[src/rtl/dmem_access_ctrl.sv]
// dmem_access_ctrl
//   Shares the single MEM-stage data memory port between the pipeline
//   load/store unit (CPU) and a word-only loader/DMA port. Aligns addresses,
//   performs byte/half loads with sign/zero extension, and turns sub-word
//   stores into read-modify-write because the memory always writes 4 bytes.
//
// Ports
//   clk, reset                 : rising-edge clock, synchronous active-high reset
//   cpu_req/we/size/unsigned   : CPU request (size 00 byte, 01 half, 10 word)
//   cpu_addr, cpu_wdata        : CPU byte address, right-justified store data
//   cpu_gnt/done/rvalid/err    : CPU single-cycle status pulses
//   cpu_rdata                  : CPU extended load data (held until next load)
//   dma_req/we/addr/wdata      : DMA word request
//   dma_gnt/done/rvalid/err    : DMA status pulses, dma_rdata load data
//   mem_address/writeData      : word-aligned memory address, write data
//   mem_read, mem_write        : memory strobes (never both high)
//   mem_data_in                : combinational memory read data
module dmem_access_ctrl #(
  parameter int MEM_BYTES    = 128,
  parameter int DMA_MAX_WAIT = 4
) (
  input  logic        clk,
  input  logic        reset,
  input  logic        cpu_req,
  input  logic        cpu_we,
  input  logic [1:0]  cpu_size,
  input  logic        cpu_unsigned,
  input  logic [31:0] cpu_addr,
  input  logic [31:0] cpu_wdata,
  output logic        cpu_gnt,
  output logic        cpu_done,
  output logic        cpu_rvalid,
  output logic [31:0] cpu_rdata,
  output logic        cpu_err,
  input  logic        dma_req,
  input  logic        dma_we,
  input  logic [31:0] dma_addr,
  input  logic [31:0] dma_wdata,
  output logic        dma_gnt,
  output logic        dma_done,
  output logic        dma_rvalid,
  output logic        dma_err,
  output logic [31:0] dma_rdata,
  output logic [31:0] mem_address,
  output logic [31:0] mem_writeData,
  output logic        mem_read,
  output logic        mem_write,
  input  logic [31:0] mem_data_in
);

  localparam int WCW = (DMA_MAX_WAIT < 1) ? 1 : $clog2(DMA_MAX_WAIT + 1);

  typedef enum logic [1:0] {IDLE, ACCESS, RMW_RD, RMW_WR} state_t;

  state_t         state;
  logic [WCW-1:0] wait_cnt;

  logic [31:0] addr_p1;
  logic [31:0] wdata_p1;
  logic [1:0]  size_p1;
  logic        we_p1;
  logic        uns_p1;
  logic        own_dma_p1;
  logic        err_p1;

  logic [31:0] merge_p2;
  logic [31:0] cpu_rdata_p2;
  logic [31:0] dma_rdata_p2;
  logic        cpu_rv_p2;
  logic        dma_rv_p2;

  logic        arb_any;
  logic        arb_dma;
  logic [31:0] sel_addr;
  logic [31:0] sel_wdata;
  logic [1:0]  sel_size;
  logic        sel_we;
  logic        sel_uns;
  logic        sel_bad;
  logic [31:0] load_val;

  function automatic logic [WCW-1:0] sat_inc(input logic [WCW-1:0] v);
    return (v == WCW'(DMA_MAX_WAIT)) ? v : v + WCW'(1);
  endfunction

  function automatic logic is_illegal(input logic [31:0] a, input logic [1:0] sz);
    logic bad;
    bad = (a > 32'(MEM_BYTES - 4));
    case (sz)
      2'b00:   bad = bad;
      2'b01:   bad = bad | a[0];
      2'b10:   bad = bad | (a[1:0] != 2'b00);
      default: bad = 1'b1;
    endcase
    return bad;
  endfunction

  function automatic logic [31:0] ext_load(input logic [31:0] w, input logic [1:0] lo,
                                           input logic [1:0] sz, input logic uns);
    logic [7:0]  b;
    logic [15:0] h;
    b = 8'(w >> {lo, 3'b000});
    h = lo[1] ? w[31:16] : w[15:0];
    case (sz)
      2'b00:   return uns ? {24'b0, b} : {{24{b[7]}}, b};
      2'b01:   return uns ? {16'b0, h} : {{16{h[15]}}, h};
      default: return w;
    endcase
  endfunction

  // Little-endian lane replacement of the read-back word.
  function automatic logic [31:0] merge_lane(input logic [31:0] old, input logic [31:0] wd,
                                             input logic [1:0] lo, input logic [1:0] sz);
    logic [31:0] mask;
    logic [31:0] val;
    case (sz)
      2'b00: begin
        mask = 32'h0000_00FF << {lo, 3'b000};
        val  = {24'b0, wd[7:0]} << {lo, 3'b000};
      end
      2'b01: begin
        mask = 32'h0000_FFFF << {lo[1], 4'b0000};
        val  = {16'b0, wd[15:0]} << {lo[1], 4'b0000};
      end
      default: begin
        mask = 32'hFFFF_FFFF;
        val  = wd;
      end
    endcase
    return (old & ~mask) | (val & mask);
  endfunction

  // Arbitration: CPU has priority until DMA has lost DMA_MAX_WAIT times in a row.
  always_comb begin
    arb_any   = cpu_req | dma_req;
    arb_dma   = dma_req & (~cpu_req | (wait_cnt == WCW'(DMA_MAX_WAIT)));
    sel_addr  = arb_dma ? dma_addr  : cpu_addr;
    sel_wdata = arb_dma ? dma_wdata : cpu_wdata;
    sel_we    = arb_dma ? dma_we    : cpu_we;
    sel_size  = arb_dma ? 2'b10     : cpu_size;
    sel_uns   = arb_dma ? 1'b0      : cpu_unsigned;
    sel_bad   = is_illegal(sel_addr, sel_size);
  end

  assign load_val = ext_load(mem_data_in, addr_p1[1:0], size_p1, uns_p1);

  always_ff @(posedge clk) begin
    if (reset) begin
      state        <= IDLE;
      wait_cnt     <= '0;
      own_dma_p1   <= 1'b0;
      err_p1       <= 1'b0;
      cpu_rv_p2    <= 1'b0;
      dma_rv_p2    <= 1'b0;
      cpu_rdata_p2 <= '0;
      dma_rdata_p2 <= '0;
    end else begin
      cpu_rv_p2 <= 1'b0;
      dma_rv_p2 <= 1'b0;
      case (state)
        // p1: latch the winning request at acceptance
        IDLE: begin
          if (arb_any) begin
            addr_p1    <= sel_addr;
            wdata_p1   <= sel_wdata;
            size_p1    <= sel_size;
            we_p1      <= sel_we;
            uns_p1     <= sel_uns;
            own_dma_p1 <= arb_dma;
            err_p1     <= sel_bad;
            if (arb_dma)
              wait_cnt <= '0;
            else if (dma_req)
              wait_cnt <= sat_inc(wait_cnt);
            state <= (!sel_bad && sel_we && sel_size != 2'b10) ? RMW_RD : ACCESS;
          end
        end
        // p2: register extended load data for the owning requester
        ACCESS: begin
          if (!err_p1 && !we_p1) begin
            if (own_dma_p1) begin
              dma_rdata_p2 <= load_val;
              dma_rv_p2    <= 1'b1;
            end else begin
              cpu_rdata_p2 <= load_val;
              cpu_rv_p2    <= 1'b1;
            end
          end
          state <= IDLE;
        end
        // p2: capture the old word for the merge
        RMW_RD: begin
          merge_p2 <= mem_data_in;
          state    <= RMW_WR;
        end
        RMW_WR:  state <= IDLE;
        default: state <= IDLE;
      endcase
    end
  end

  // Outputs are forced low while reset is held so an in-flight store is dropped.
  always_comb begin
    cpu_gnt       = 1'b0;
    dma_gnt       = 1'b0;
    cpu_done      = 1'b0;
    dma_done      = 1'b0;
    cpu_err       = 1'b0;
    dma_err       = 1'b0;
    cpu_rvalid    = 1'b0;
    dma_rvalid    = 1'b0;
    mem_address   = '0;
    mem_writeData = '0;
    mem_read      = 1'b0;
    mem_write     = 1'b0;
    if (!reset) begin
      if (state != IDLE)
        mem_address = {addr_p1[31:2], 2'b00};
      case (state)
        IDLE: begin
          cpu_gnt = arb_any & ~arb_dma;
          dma_gnt = arb_dma;
        end
        ACCESS: begin
          if (err_p1) begin
            cpu_err  = ~own_dma_p1;
            dma_err  = own_dma_p1;
            cpu_done = ~own_dma_p1;
            dma_done = own_dma_p1;
          end else if (we_p1) begin
            mem_write     = 1'b1;
            mem_writeData = wdata_p1;
            cpu_done      = ~own_dma_p1;
            dma_done      = own_dma_p1;
          end else begin
            mem_read = 1'b1;
          end
        end
        RMW_RD: mem_read = 1'b1;
        RMW_WR: begin
          mem_write     = 1'b1;
          mem_writeData = merge_lane(merge_p2, wdata_p1, addr_p1[1:0], size_p1);
          cpu_done      = ~own_dma_p1;
          dma_done      = own_dma_p1;
        end
        default: mem_read = 1'b0;
      endcase
      cpu_rvalid = cpu_rv_p2;
      dma_rvalid = dma_rv_p2;
      cpu_done   = cpu_done | cpu_rv_p2;
      dma_done   = dma_done | dma_rv_p2;
    end
  end

  assign cpu_rdata = reset ? '0 : cpu_rdata_p2;
  assign dma_rdata = reset ? '0 : dma_rdata_p2;

endmodule

[config.mk]
export PLATFORM = asap7
export DESIGN_NAME = dmem_access_ctrl
export DESIGN_NICKNAME = d
export VERILOG_FILES = /design/src/rtl/dmem_access_ctrl.sv
export SDC_FILE = /design/constraint.sdc
export NUM_CORES = 1
export LEC_CHECK = 0
export BUFFER_PORTS_ARGS = -buffer_cell BUFx2_ASAP7_75t_R
export CAP_MARGIN = 20
export CELL_PAD_IN_SITES_DETAIL_PLACEMENT = 1
export CELL_PAD_IN_SITES_GLOBAL_PLACEMENT = 2
export CORE_MARGIN = 1.5
export CORE_UTILIZATION = 30
export CORNER = WC
export CTS_CLUSTER_DIAMETER = 20
export CTS_CLUSTER_SIZE = 40
export DETAILED_ROUTE_END_ITERATION = 8
export GPL_TIMING_DRIVEN = 0
export PLACE_DENSITY_LB_ADDON = 0.15
export SLEW_MARGIN = 20
export SYNTH_ARGS = -nofsm -noshare
export SYNTH_HDL_FRONTEND = slang
export SYNTH_SLANG_ARGS = --single-unit
[constraint.sdc]
# times in ps, capacitances in fF
create_clock -name clk -period 425 [get_ports clk]
set_clock_uncertainty 10 [all_clocks]
set_input_delay 21.25 -clock clk [delete_from_list [all_inputs] [get_ports clk]]
set_output_delay 21.25 -clock clk [all_outputs]
set_load 5 [all_outputs]
==> impl_results.md, run 1 <==
* CP max stage delay at 99 ps
* Final worst slack at -118 ps
* Yosys top cell area share at a little over a third
* Wire per inst at roughly 2.8 um
* Post-Route WL at a little under 6 mm
* Ant diodes at 0
* Tightest Pin Transition at around 100 ps
* Syn. warnings at 1
* Top fanout value on the critical path at 8
* Relative slew slack at approximately two thirds
* Post-synth top area cell: DFFHQNx1
* Final worst-path cycle share at 128%
* Min cycle time layout at 543 ps
* Total Nets Final at between 2,000 and 2,500
* I/O pins at slightly above 300
* Hold_ws at 4.45 ps
* Synth Cell Area at 142 um^2
* Row count at 80
* Clk buf depth at 2
* Vias in the first global route at 13,986
* Pre-CTS setup slack at -96.8 ps
* CTS clk-pin slew, worst paths at between 20 and 25 ps
* Crit path max-delay family: simple AND/OR/NAND/NOR gates
* Worst setup path category: reg2out
* Vias/cell at 6.77
* Design Area, Final at ~230 um^2
* Vias at 14,352
* TNS Setup at -14,592 ps
* Die span in y at between 20 and 25 um
* Clk sink count at between 150 and 200
* Critical path's slowest cell: DFFHQNx1
* Worst-Skew Late Latency at ~120 ps
* Final setup viols at 200
* DPL Wire Length at 4.16 mm
* Most frequent cells in the layout: BUFx2, DFFHQNx1, BUFx6f, NAND2x1, NOR2x1
* Dpl cell area at roughly 170 um^2
* Crit path arrival time at just over 500 ps
* Proportion of layout cells with a drive suffix above 1 at between 50% and 60%
* First-pass GRT wire length at ~8.4 mm
* Ranking of synthesized cells by area: DFFHQNx1, NOR2x1, AOI21x1, OA211x2, NAND2x1
* CP most frequent cell: BUFx6f
* Final max-slew violation count at 0
* Register bit total from synthesis at 173
* DRC viols at 0
* DRT antenna net count at 0
* TritonCTS clock tree: done
* Status: finished with violations
* Unrepaired setup endpoints after global routing: true
* Violated checks: negative setup slack
* Worst Setup Start Kind: register
* DRT iter0 DRCs at around 220
* IO Port Bufs at approximately 300
* Mapped Cells at between 1,000 and 1,500
* Root Buffer: BUFx8
* Die area at 613 um^2
* Max Cap Viol at 0
* Final Hold Viols at 0
* Pleak at ~3700 nW
* Core area at roughly 470 um^2
* Synth cell types at 31
* Largest net degree at the start of global routing at 17
* Syn_area_per_cell at roughly 0.12 um^2
* Crit path buffers/inverters at 3
* Initial core utilization at 30.3%
* Pwr Density at 5880 nW/um^2
* H-tree Lvls at 4
* Commonest non-fill, non-tap cell in the layout: BUFx2
* 1st-pass router iterations at 4
* Gr usage total at a little under an eighth
* Remaining Overflow, GRT at 0
* Worst vdd ir at between 3 and 4 mV
* DIE WIDTH at around 25 um
* Area Growth Syn to Fin at 65.2%
* RD Place Congestion at between 0.5 and 0.6
* Maximum clock rate at around 1800 MHz
* Worst hold path type: in2reg
* Crit path cell chain: INVx2, BUFx6f, NAND2x2, OR3x2, OA22x2, OAI22x1, AND2x2, BUFx6f
* CP required at between 300 and 400 ps
* CP endpoint kind: output port
* CTS buffer count at 17
* Post-synthesis sequential area ratio at ~36%
==> sequential cells by signal (all words and copies together) (netlist names) <==
name	cells
addr_p1	32
size_p1	2
state	2
cpu_rv_p2	1
dma_rv_p2	1
wdata_p1	32
own_dma_p1	1
we_p1	1
uns_p1	1
err_p1	1
dma_rdata_p2	32
cpu_rdata_p2	32
merge_p2	32
wait_cnt	3
==> cell usage after synthesis <==
cell type and count:
AND2x2 38, AND3x1 17, AND4x1 1, AND5x1 1, AO21x1 90, AO221x1 9, AO222x2 3, AO22x1 7
AO32x1 6, AOI21x1 102, AOI22x1 2, BUFx2 115, BUFx3 11, BUFx4 1, BUFx6f 1, DFFHQNx1 173
INVx1 113, NAND2x1 119, NOR2x1 138, OA211x2 101, OA21x2 25, OA222x2 7, OA22x2 15, OAI21x1 8
OAI22x1 23, OR2x2 4, OR3x1 17, OR4x1 14, OR5x1 3, TIELOx1 1, XNOR2x2 2
==> worst paths after layout <==
path | from | endpoint | slack, ps | depth (start not counted)
max | addr_p1[0] | mem_writeData[8] | -118 | 8
min reg2reg | wdata_p1[20] | wdata_p1[20] | 72 | 1
min | dma_addr[6] | addr_p1[6] | 4 | 5
max reg2reg | addr_p1[1] | dma_rdata_p2[12] | -113 | 13
==> where the power goes <==
group          internal [W]  leakage (nW)  switching (W)
registers          0.000435           513      0.0000417
logic              0.000240          3010       0.000196
clock network      0.000286           169       0.000178
total              0.000961          3700       0.000416
==> layout make-up <==
| type | count | area (um^2) |
|---|---|---|
| timing repair buffer | 787 | 69.9 |
| tap | 160 | 4.67 |
| sequential | 173 | 50.4 |
| tie | 2 | 0.0875 |
| inverter | 113 | 5.15 |
| buffer | 101 | 14.8 |
| multi-input combinational | 752 | 81.4 |
| clock buffer | 21 | 6.82 |
| clock inverter | 11 | 1.30 |
| fill | 3267 | 234 |
==> repair_timing <==
action | CTS | global route
setup buffers | 72 | 35
pin swaps | 70 | 75
endpoints found under the setup margin | 203 | 225
hold buffers | 346 | 21
cloned | 12 | 7
hold endpoints to repair | 144 | 17
resized for setup | 480 | 147
==> tightest hold or removal path: stages <==
cell	delay [ps]
BUFx2	24
BUFx2	27
BUFx2	26
AO21x1	29
OA21x2	23
==> stage by stage <==
stage / total power [W] / std cells / util (%)
3_3_place_gp: 0.000764 / 1631 / 36.3
3_5_place_dp: 0.000765 / 1631 / 36.3
4_1_cts: 0.00135 / 2074 / 48.2
5_1_grt: 0.00142 / 2120 / 50.0
6_report: 0.00138 / 2120 / 50.0
2_1_floorplan: 0.000685 / 1168 / -
==> cells by family (layout without fill, tap and decap cells) <==
family / after synthesis / after routing / share of synthesized area, %
AO/OA/AOI/OAI: 398 / 398 / 32.1
XOR/XNOR: 2 / 2 / 0.226
buffers and inverters: 241 / 1033 / 10.2
flip-flops: 173 / 173 / 35.5
other: 1 / 2 / 0.0308
AND/OR/NAND/NOR: 352 / 352 / 21.9
==> routing by layer <==
| layer | GRT usage, % | routed length (um) | share of wire [%] | up-vias |
|---|---|---|---|---|
| M1 | - | - | - | 5510 |
| M2 | 23.3 | 2220 | 37 | 7844 |
| M3 | 24.0 | 3000 | 50 | 782 |
| M4 | 3.66 | 453 | 7.6 | 216 |
| M5 | 3.70 | 280 | 4.7 | 0 |
| M6 | 0 | 0 | 0 | 0 |
| M7 | 0 | 0 | 0 | - |
Note: power is estimated with default switching activity, not from simulation.
==> run 2: changes to the inputs <==
--- a/config.mk
+++ b/config.mk
@@ -5,16 +5,16 @@
 export SDC_FILE = /design/constraint.sdc
 export NUM_CORES = 1
 export LEC_CHECK = 0
-export BUFFER_PORTS_ARGS = -buffer_cell BUFx2_ASAP7_75t_R
 export CAP_MARGIN = 20
 export CELL_PAD_IN_SITES_DETAIL_PLACEMENT = 1
 export CELL_PAD_IN_SITES_GLOBAL_PLACEMENT = 2
 export CORE_MARGIN = 1.5
-export CORE_UTILIZATION = 30
+export CORE_UTILIZATION = 35
 export CORNER = WC
 export CTS_CLUSTER_DIAMETER = 20
 export CTS_CLUSTER_SIZE = 40
 export DETAILED_ROUTE_END_ITERATION = 8
+export DONT_BUFFER_PORTS = 1
 export GPL_TIMING_DRIVEN = 0
 export PLACE_DENSITY_LB_ADDON = 0.15
 export SLEW_MARGIN = 20
==> run 2 against run 1 <==
The flow finishes with violations (negative hold slack, negative setup slack). Final area is 8.5% lower. Combinational power shrank 12%. Sequential share of layout area up 2.0 points. Sequential cell count is the same. Via count is 3.3% higher. Critical path depth shrank 1. Register-to-register slack improved by 48 ps. Setup slack gained 3.3 ps. Total power shrank 10%. Clock power decreased by 20%. Critical endpoint is now mem_writeData[10].
==> impl_results.md, run 2 (synthesis results as in run 1) <==
* Worst Setup SP: addr_p1[0]
* CP max stage delay at around 100 ps
* Die span in y at 23.1 um
* Crit path cell chain: INVx2, BUFx6f, NAND2x2, OR3x2, OA22x2, OAI22x1, AND2x4
* TNS Setup at -10,056 ps
* Core area at ~400 um^2
* Most Crowded Layer GR: M3
* R2R Path Start: state[1]
* Root Buffer: BUFx4
* M2 Use GR at between 20% and 30%
* Post-Route WL at around 6.4 mm
* Commonest non-fill, non-tap cell in the layout: BUFx2
* Largest net degree at the start of global routing at 17
* Final max-slew violation count at 0
* I/O pins at 307
* Worst Reg2Reg Path Length in Cells at 10
* Post-layout util at a little over half
* First-pass GRT wire length at roughly 7.6 mm
* Pwr Density at about 5800 nW/um^2
* Clk buf depth at 2
* Max Cap Viol at 0
* Final worst-path cycle share at 127%
* DRC viols at 0
* Worst-Skew Late Latency at around 130 ps
* DP Cell Count at roughly 1,300
* Maximum clock rate at between 1500 and 2000 MHz
* R2r setup slk at -66 ps
* Worst vdd ir at about 2.6 mV
* Hold depth at 5
* IO Port Bufs at 0
* Hold_ws at -32.0 ps
* Final setup viols at about 200
* Clk sink count at 173
* Worst hold path type: in2reg
* Critical path's slowest cell: DFFHQNx1
* Row count at 74
* Top fanout value on the critical path at 8
* Worst Setup Start Kind: register
* Total Nets Final at ~2,000
* Area Growth Syn to Fin at 51.1%
* CTS clk-pin slew, worst paths at around 27 ps
* RD Place Congestion at approximately 0.57
* Vias at between 10,000 and 15,000
* Vias/cell at around 7.3
* DPL Wire Length at ~3.9 mm
* Finished Layout Cells at between 2,000 and 2,500
* H-tree Lvls at 4
* Min cycle time layout at 540 ps
* 1st-pass router iterations at 4
* Crit path arrival time at 509 ps
* DRT antenna net count at 0
* Final Hold Viols at 11
* Final worst slack at -115 ps
* CP endpoint kind: output port
* Unrepaired setup endpoints after global routing: true
* CP required at between 300 and 400 ps
* GR Util M4 at between 4 and 5%
* Ant diodes at 0
* Most frequent cells in the layout: BUFx2, DFFHQNx1, NOR2x1, INVx1, NAND2x1
* TritonCTS clock tree: done
* Gr usage total at a little under an eighth
* DRT iter0 DRCs at ~320
* DIE WIDTH at approximately 23 um
* Remaining Overflow, GRT at 0
* Status: finished with violations
* Pleak at ~2900 nW
* Relative slew slack at a little over half
* Die area at roughly 540 um^2
* Hold Crit Start: cpu_addr[15]
* Vias in the first global route at 11,956
* Wire per inst at between 3 and 4 um
* Tightest Pin Transition at 150 ps
* Violated checks: negative hold slack, negative setup slack
* Initial core utilization at ~35%
* Worst setup path category: reg2out
* Proportion of layout cells with a drive suffix above 1 at between 50% and 60%
* Global Route M3 Usage at around a quarter
* CTS buffer count at 17
==> run 2: timing repair <==
item | 4_1_cts | 5_1_grt
gates resized for setup | 253 | 57
endpoints found under the setup margin | 204 | 206
gates cloned | 7 | 1
hold buffers | 278 | 337
endpoints found under the hold margin | 171 | 83
setup buffers | 54 | 22
pin swaps | 68 | 47
==> run 2: critical path, delay by kind of cell (launching register included) <==
kind                   cells  cell delay [ps]
AOI/OAI and AO/OA          2               78
and+or+nand+nor            3              133
DFF                        1              100
buffers and inverters      2               65
==> run 2: layout make-up <==
class | count | area [um^2]
well taps | 148 | 4.32
plain buffers | 104 | 12.3
fillers | 2982 | 187
multi-input cells | 753 | 82.1
repair buffers | 693 | 53.3
inverters | 113 | 5.15
tie cells | 2 | 0.0875
flip-flops and latches | 173 | 50.4
clock inverters | 9 | 1.78
clock buffers | 23 | 5.06
==> run 2: report_power, final <==
group / leakage [nW] / total [W] / internal, W / switching (W)
sequential: 513 / 0.000479 / 0.000433 / 0.0000445
combinational: 2290 / 0.000388 / 0.000197 / 0.000189
clock: 122 / 0.000371 / 0.000209 / 0.000162
total: 2930 / 0.00124 / 0.000839 / 0.000396
==> run 2: metrics by stage <==
stage	cell area, um^2	worst slack [ps]	total power [W]
after floorplan	143	-11.4	0.000685
after global placement	148	-65.5	0.000724
after detailed placement	148	-67.4	0.000726
after CTS	187	-126	0.00118
after global routing	215	-134	0.00127
final	215	-115	0.00124
==> run 2: layer usage <==
metal	share of wire [%]	wire length, um
M2	35	2220
M3	50	3180
M4	10	650
M5	5.0	319
M6	0	0
M7	0	0
==> run 2: final timing paths <==
path                            end
setup reg to reg        addr_p1[12]
hold / removal          addr_p1[15]
hold reg to reg        wdata_p1[28]
setup / recovery  mem_writeData[10]
==> run 3: changes to the inputs <==
--- a/config.mk
+++ b/config.mk
@@ -5,11 +5,12 @@
 export SDC_FILE = /design/constraint.sdc
 export NUM_CORES = 1
 export LEC_CHECK = 0
+export ABC_AREA = 1
 export CAP_MARGIN = 20
 export CELL_PAD_IN_SITES_DETAIL_PLACEMENT = 1
 export CELL_PAD_IN_SITES_GLOBAL_PLACEMENT = 2
 export CORE_MARGIN = 1.5
-export CORE_UTILIZATION = 35
+export CORE_UTILIZATION = 39
 export CORNER = WC
 export CTS_CLUSTER_DIAMETER = 20
 export CTS_CLUSTER_SIZE = 40
==> constraint.sdc (replaced) <==
# times in ps, capacitances in fF
create_clock -name clk -period 610 [get_ports clk]
set_clock_uncertainty 10 [all_clocks]
set_input_delay 30.5 -clock clk [delete_from_list [all_inputs] [get_ports clk]]
set_output_delay 30.5 -clock clk [all_outputs]
set_load 5 [all_outputs]
==> run 3 against run 2 <==
The run now ends clean. First-iteration DRC count rose by 0.31%. Wire length down 6.4%. Sequential cell count did not move. Synthesized cell count grew 16%. Clock power shrank 29%. Hold slack improved by 43 ps. Synthesized area increased by 10%. Total power decreased by 30%. Critical path type is now reg2reg. Sequential power decreased by 34%. Combinational power down 25%. Critical endpoint is now state[1].
==> impl_results.md, run 3 <==
* I/O pins at ~300
* Row count at 73
* DIE WIDTH at 23.0 um
* Comb pwr share at between 30% and 40%
* TNS Setup at 0 ps
* Area Growth Syn to Fin at 33.8%
* Sequential share of power at 36.2%
* Die span in y at ~23 um
* Worst-Skew Late Latency at ~140 ps
* Post-synthesis sequential area ratio at between 30% and 40%
* Final max-slew violation count at 0
* Crit path cell chain: AND2x2, AOI21x1, BUFx6f, BUFx4f, OAI21x1, BUFx2, NAND2x1, BUFx2, NAND3x1, OAI21x1, BUFx2, NAND2x1, BUFx2, NAND3x1, BUFx2, AOI21x1, BUFx2
* Mapped Cells at 1,353
* Syn_area_per_cell at about 0.12 um^2
* Relative slew slack at 62.9%
* CP most frequent cell: BUFx2
* CP required at a little over 700 ps
* Register bit total from synthesis at ~170
* Pint at approximately 0.00058 W
* Gr usage total at between 10% and 20%
* DRC viols at 0
* Synth cell types at 30
* Unrepaired setup endpoints after global routing: false
* Vias in the first global route at ~13,000
* 1st-pass router iterations at 6
* RD Place Congestion at between 0.5 and 0.6
* Clk pwr share at around 30%
* Max Cap Viol at 0
* Crit path buffers/inverters at 8
* Design Area, Final at between 200 and 250 um^2
* Post-Route WL at about 6.0 mm
* Die area at ~530 um^2
* Final setup viols at 0
* CTS clk-pin slew, worst paths at 27 ps
* Yosys top cell area share at approximately 32%
* Post-synth top area cell: DFFHQNx1
* Fill count at 3,070
* Critical path's slowest cell: DFFHQNx1
* Crit path max-delay family: buffers and inverters
* Initial core utilization at 39.8%
* Switching Fraction at between 30% and 40%
* Switching power at approximately 0.00029 W
* Final Hold Viols at 0
* DRT iter0 DRCs at between 300 and 400
* Remaining Overflow, GRT at 0
* Proportion of layout cells with a drive suffix above 1 at 43.9%
* Core area at 394 um^2
* Total Nets Final at 2,095
* Worst vdd ir at approximately 1.7 mV
* Top fanout value on the critical path at 10
* Worst Setup Start Kind: register
* Min cycle time layout at between 500 and 600 ps
* CTS buffer count at 17
* Largest net degree at the start of global routing at 18
* Most frequent cells in the layout: BUFx2, NOR2x1, DFFHQNx1, INVx1, AO21x1
* Final worst slack at around 18 ps
* CP max stage delay at ~98 ps
* Main synth FF type: DFFHQNx1
* Clk buf depth at 2
* Ys async rst share at 0%
* Pre-CTS setup slack at 52.8 ps
* Leading cell types by count after synthesis: NOR2x1, DFFHQNx1, INVx1
* Wire per inst at 2.86 um
* First-pass GRT wire length at between 7 and 8 mm
* Pwr Density at between 4000 and 5000 nW/um^2
* Final worst-path cycle share at ~97%
* Dominant cell by count in the synthesized netlist: NOR2x1
* DRT antenna net count at 0
* H-tree Lvls at 4
* TritonCTS clock tree: done
* Ant diodes at 0
* Vias at 14,873
* CP endpoint kind: register
* Finished Layout Cells at approximately 2,100
* Vias/cell at around 7.1
* Worst setup path category: reg2reg
* IO Port Bufs at 0
* Commonest non-fill, non-tap cell in the layout: BUFx2
* Clk sink count at roughly 170
* Synth Cell Area at 157 um^2
* Worst hold path type: in2reg
* Dpl cell area at about 160 um^2
* DPL Wire Length at about 4.2 mm
* Crit path arrival time at about 700 ps
* Status: complete, no violations
* Root Buffer: BUFx4
* DP Cell Count at 1,500
* Ranking of synthesized cells by area: DFFHQNx1, NOR2x1, AO21x1, NAND2x1, OA21x2
* Tightest Pin Transition at 119 ps
* Maximum clock rate at ~1700 MHz
* Syn. warnings at 1
* Pleak at around 2500 nW
==> run 3: changes by cell type after synthesis, sizes merged, moves of 23 or more <==
cell and delta:
NAND3 +44, NOR2 +65, AND3 +25, INV +53, AO22 +26, OAI22 -23
AOI21 -37, OA211 -79, OAI21 +46, AO21 +62, OA21 +52
==> run 3: power by group through the flow <==
stage          logic [W]  registers (W)  clock network (W)
5_1_grt         0.000304       0.000317           0.000277
3_5_place_dp    0.000205       0.000325                  0
2_1_floorplan   0.000172       0.000323                  0
4_1_cts         0.000255       0.000315           0.000267
6_report        0.000291       0.000315           0.000265
3_3_place_gp    0.000203       0.000325                  0
==> run 3: kinds of logic (layout without fill, tap and decap cells) <==
| kind of cell | count (synthesis) | count (layout) | share of synthesized area [%] |
|---|---|---|---|
| AND/OR/NAND/NOR | 468 | 468 | 28.4 |
| AO/OA/AOI/OAI | 427 | 427 | 28.8 |
| buffers and inverters | 283 | 868 | 10.5 |
| flip-flops | 173 | 173 | 32.2 |
| other | 1 | 2 | 0.0279 |
| XOR/XNOR | 1 | 1 | 0.102 |
==> run 3: worst paths after layout <==
kind              slack, ps     endpoint   startpoint  cells past startpoint
setup / recovery         18     state[1]  wait_cnt[1]                     17
hold / removal           12   own_dma_p1      cpu_req                      6
setup reg to reg         18     state[1]  wait_cnt[1]                     17
hold reg to reg          88  addr_p1[19]  addr_p1[19]                      2
==> run 3: timing repair <==
action	CTS	global route
pin swaps	3	4
endpoints found under the hold margin	168	122
endpoints found under the setup margin	33	33
gates cloned	0	0
setup buffers	6	5
hold buffers	311	232
gates resized for setup	14	20
==> run 3: area by class of cell <==
class / instances / area, um^2 / area share, %
timing repair buffer: 554 / 40.4 / 19.3
clock buffer: 21 / 4.88 / 2.33
inverter: 166 / 7.38 / 3.52
tap: 146 / 4.26 / 2.03
clock inverter: 11 / 2.51 / 1.20
buffer: 116 / 9.52 / 4.54
multi-input combinational: 896 / 90.0 / 43.0
sequential: 173 / 50.4 / 24.1
tie: 2 / 0.0875 / 0.0417
==> run 3: metal layers <==
layer / vias to the layer above / wire (um) / track usage (%)
M1: 5570 / - / -
M2: 8156 / 2200 / 25.7
M3: 919 / 2900 / 24.7
M4: 226 / 580 / 5.82
M5: 2 / 275 / 4.10
M6: 0 / 0 / 0
M7: - / 0 / 0
==> run 3: worst register-to-register path: stages (launching register included) <==
cell,delay [ps]
DFFHQNx1,98
AND2x2,43
AOI21x1,20
BUFx6f,40
BUFx4f,46
OAI21x1,23
BUFx2,32
NAND2x1,12
BUFx2,34
NAND3x1,32
OAI21x1,20
BUFx2,32
NAND2x1,15
BUFx2,32
NAND3x1,14
BUFx2,31
AOI21x1,17
BUFx2,28
==> run 3: stage by stage <==
stage,hold WS (ps),total power (W),utilization (%)
floorplan,32.0,0.000496,-
global placement,32.4,0.000528,40.9
detailed placement,33.1,0.000530,40.9
CTS,-65.0,0.000836,48.7
global route,0.227,0.000898,53.2
finish,11.5,0.000871,53.2
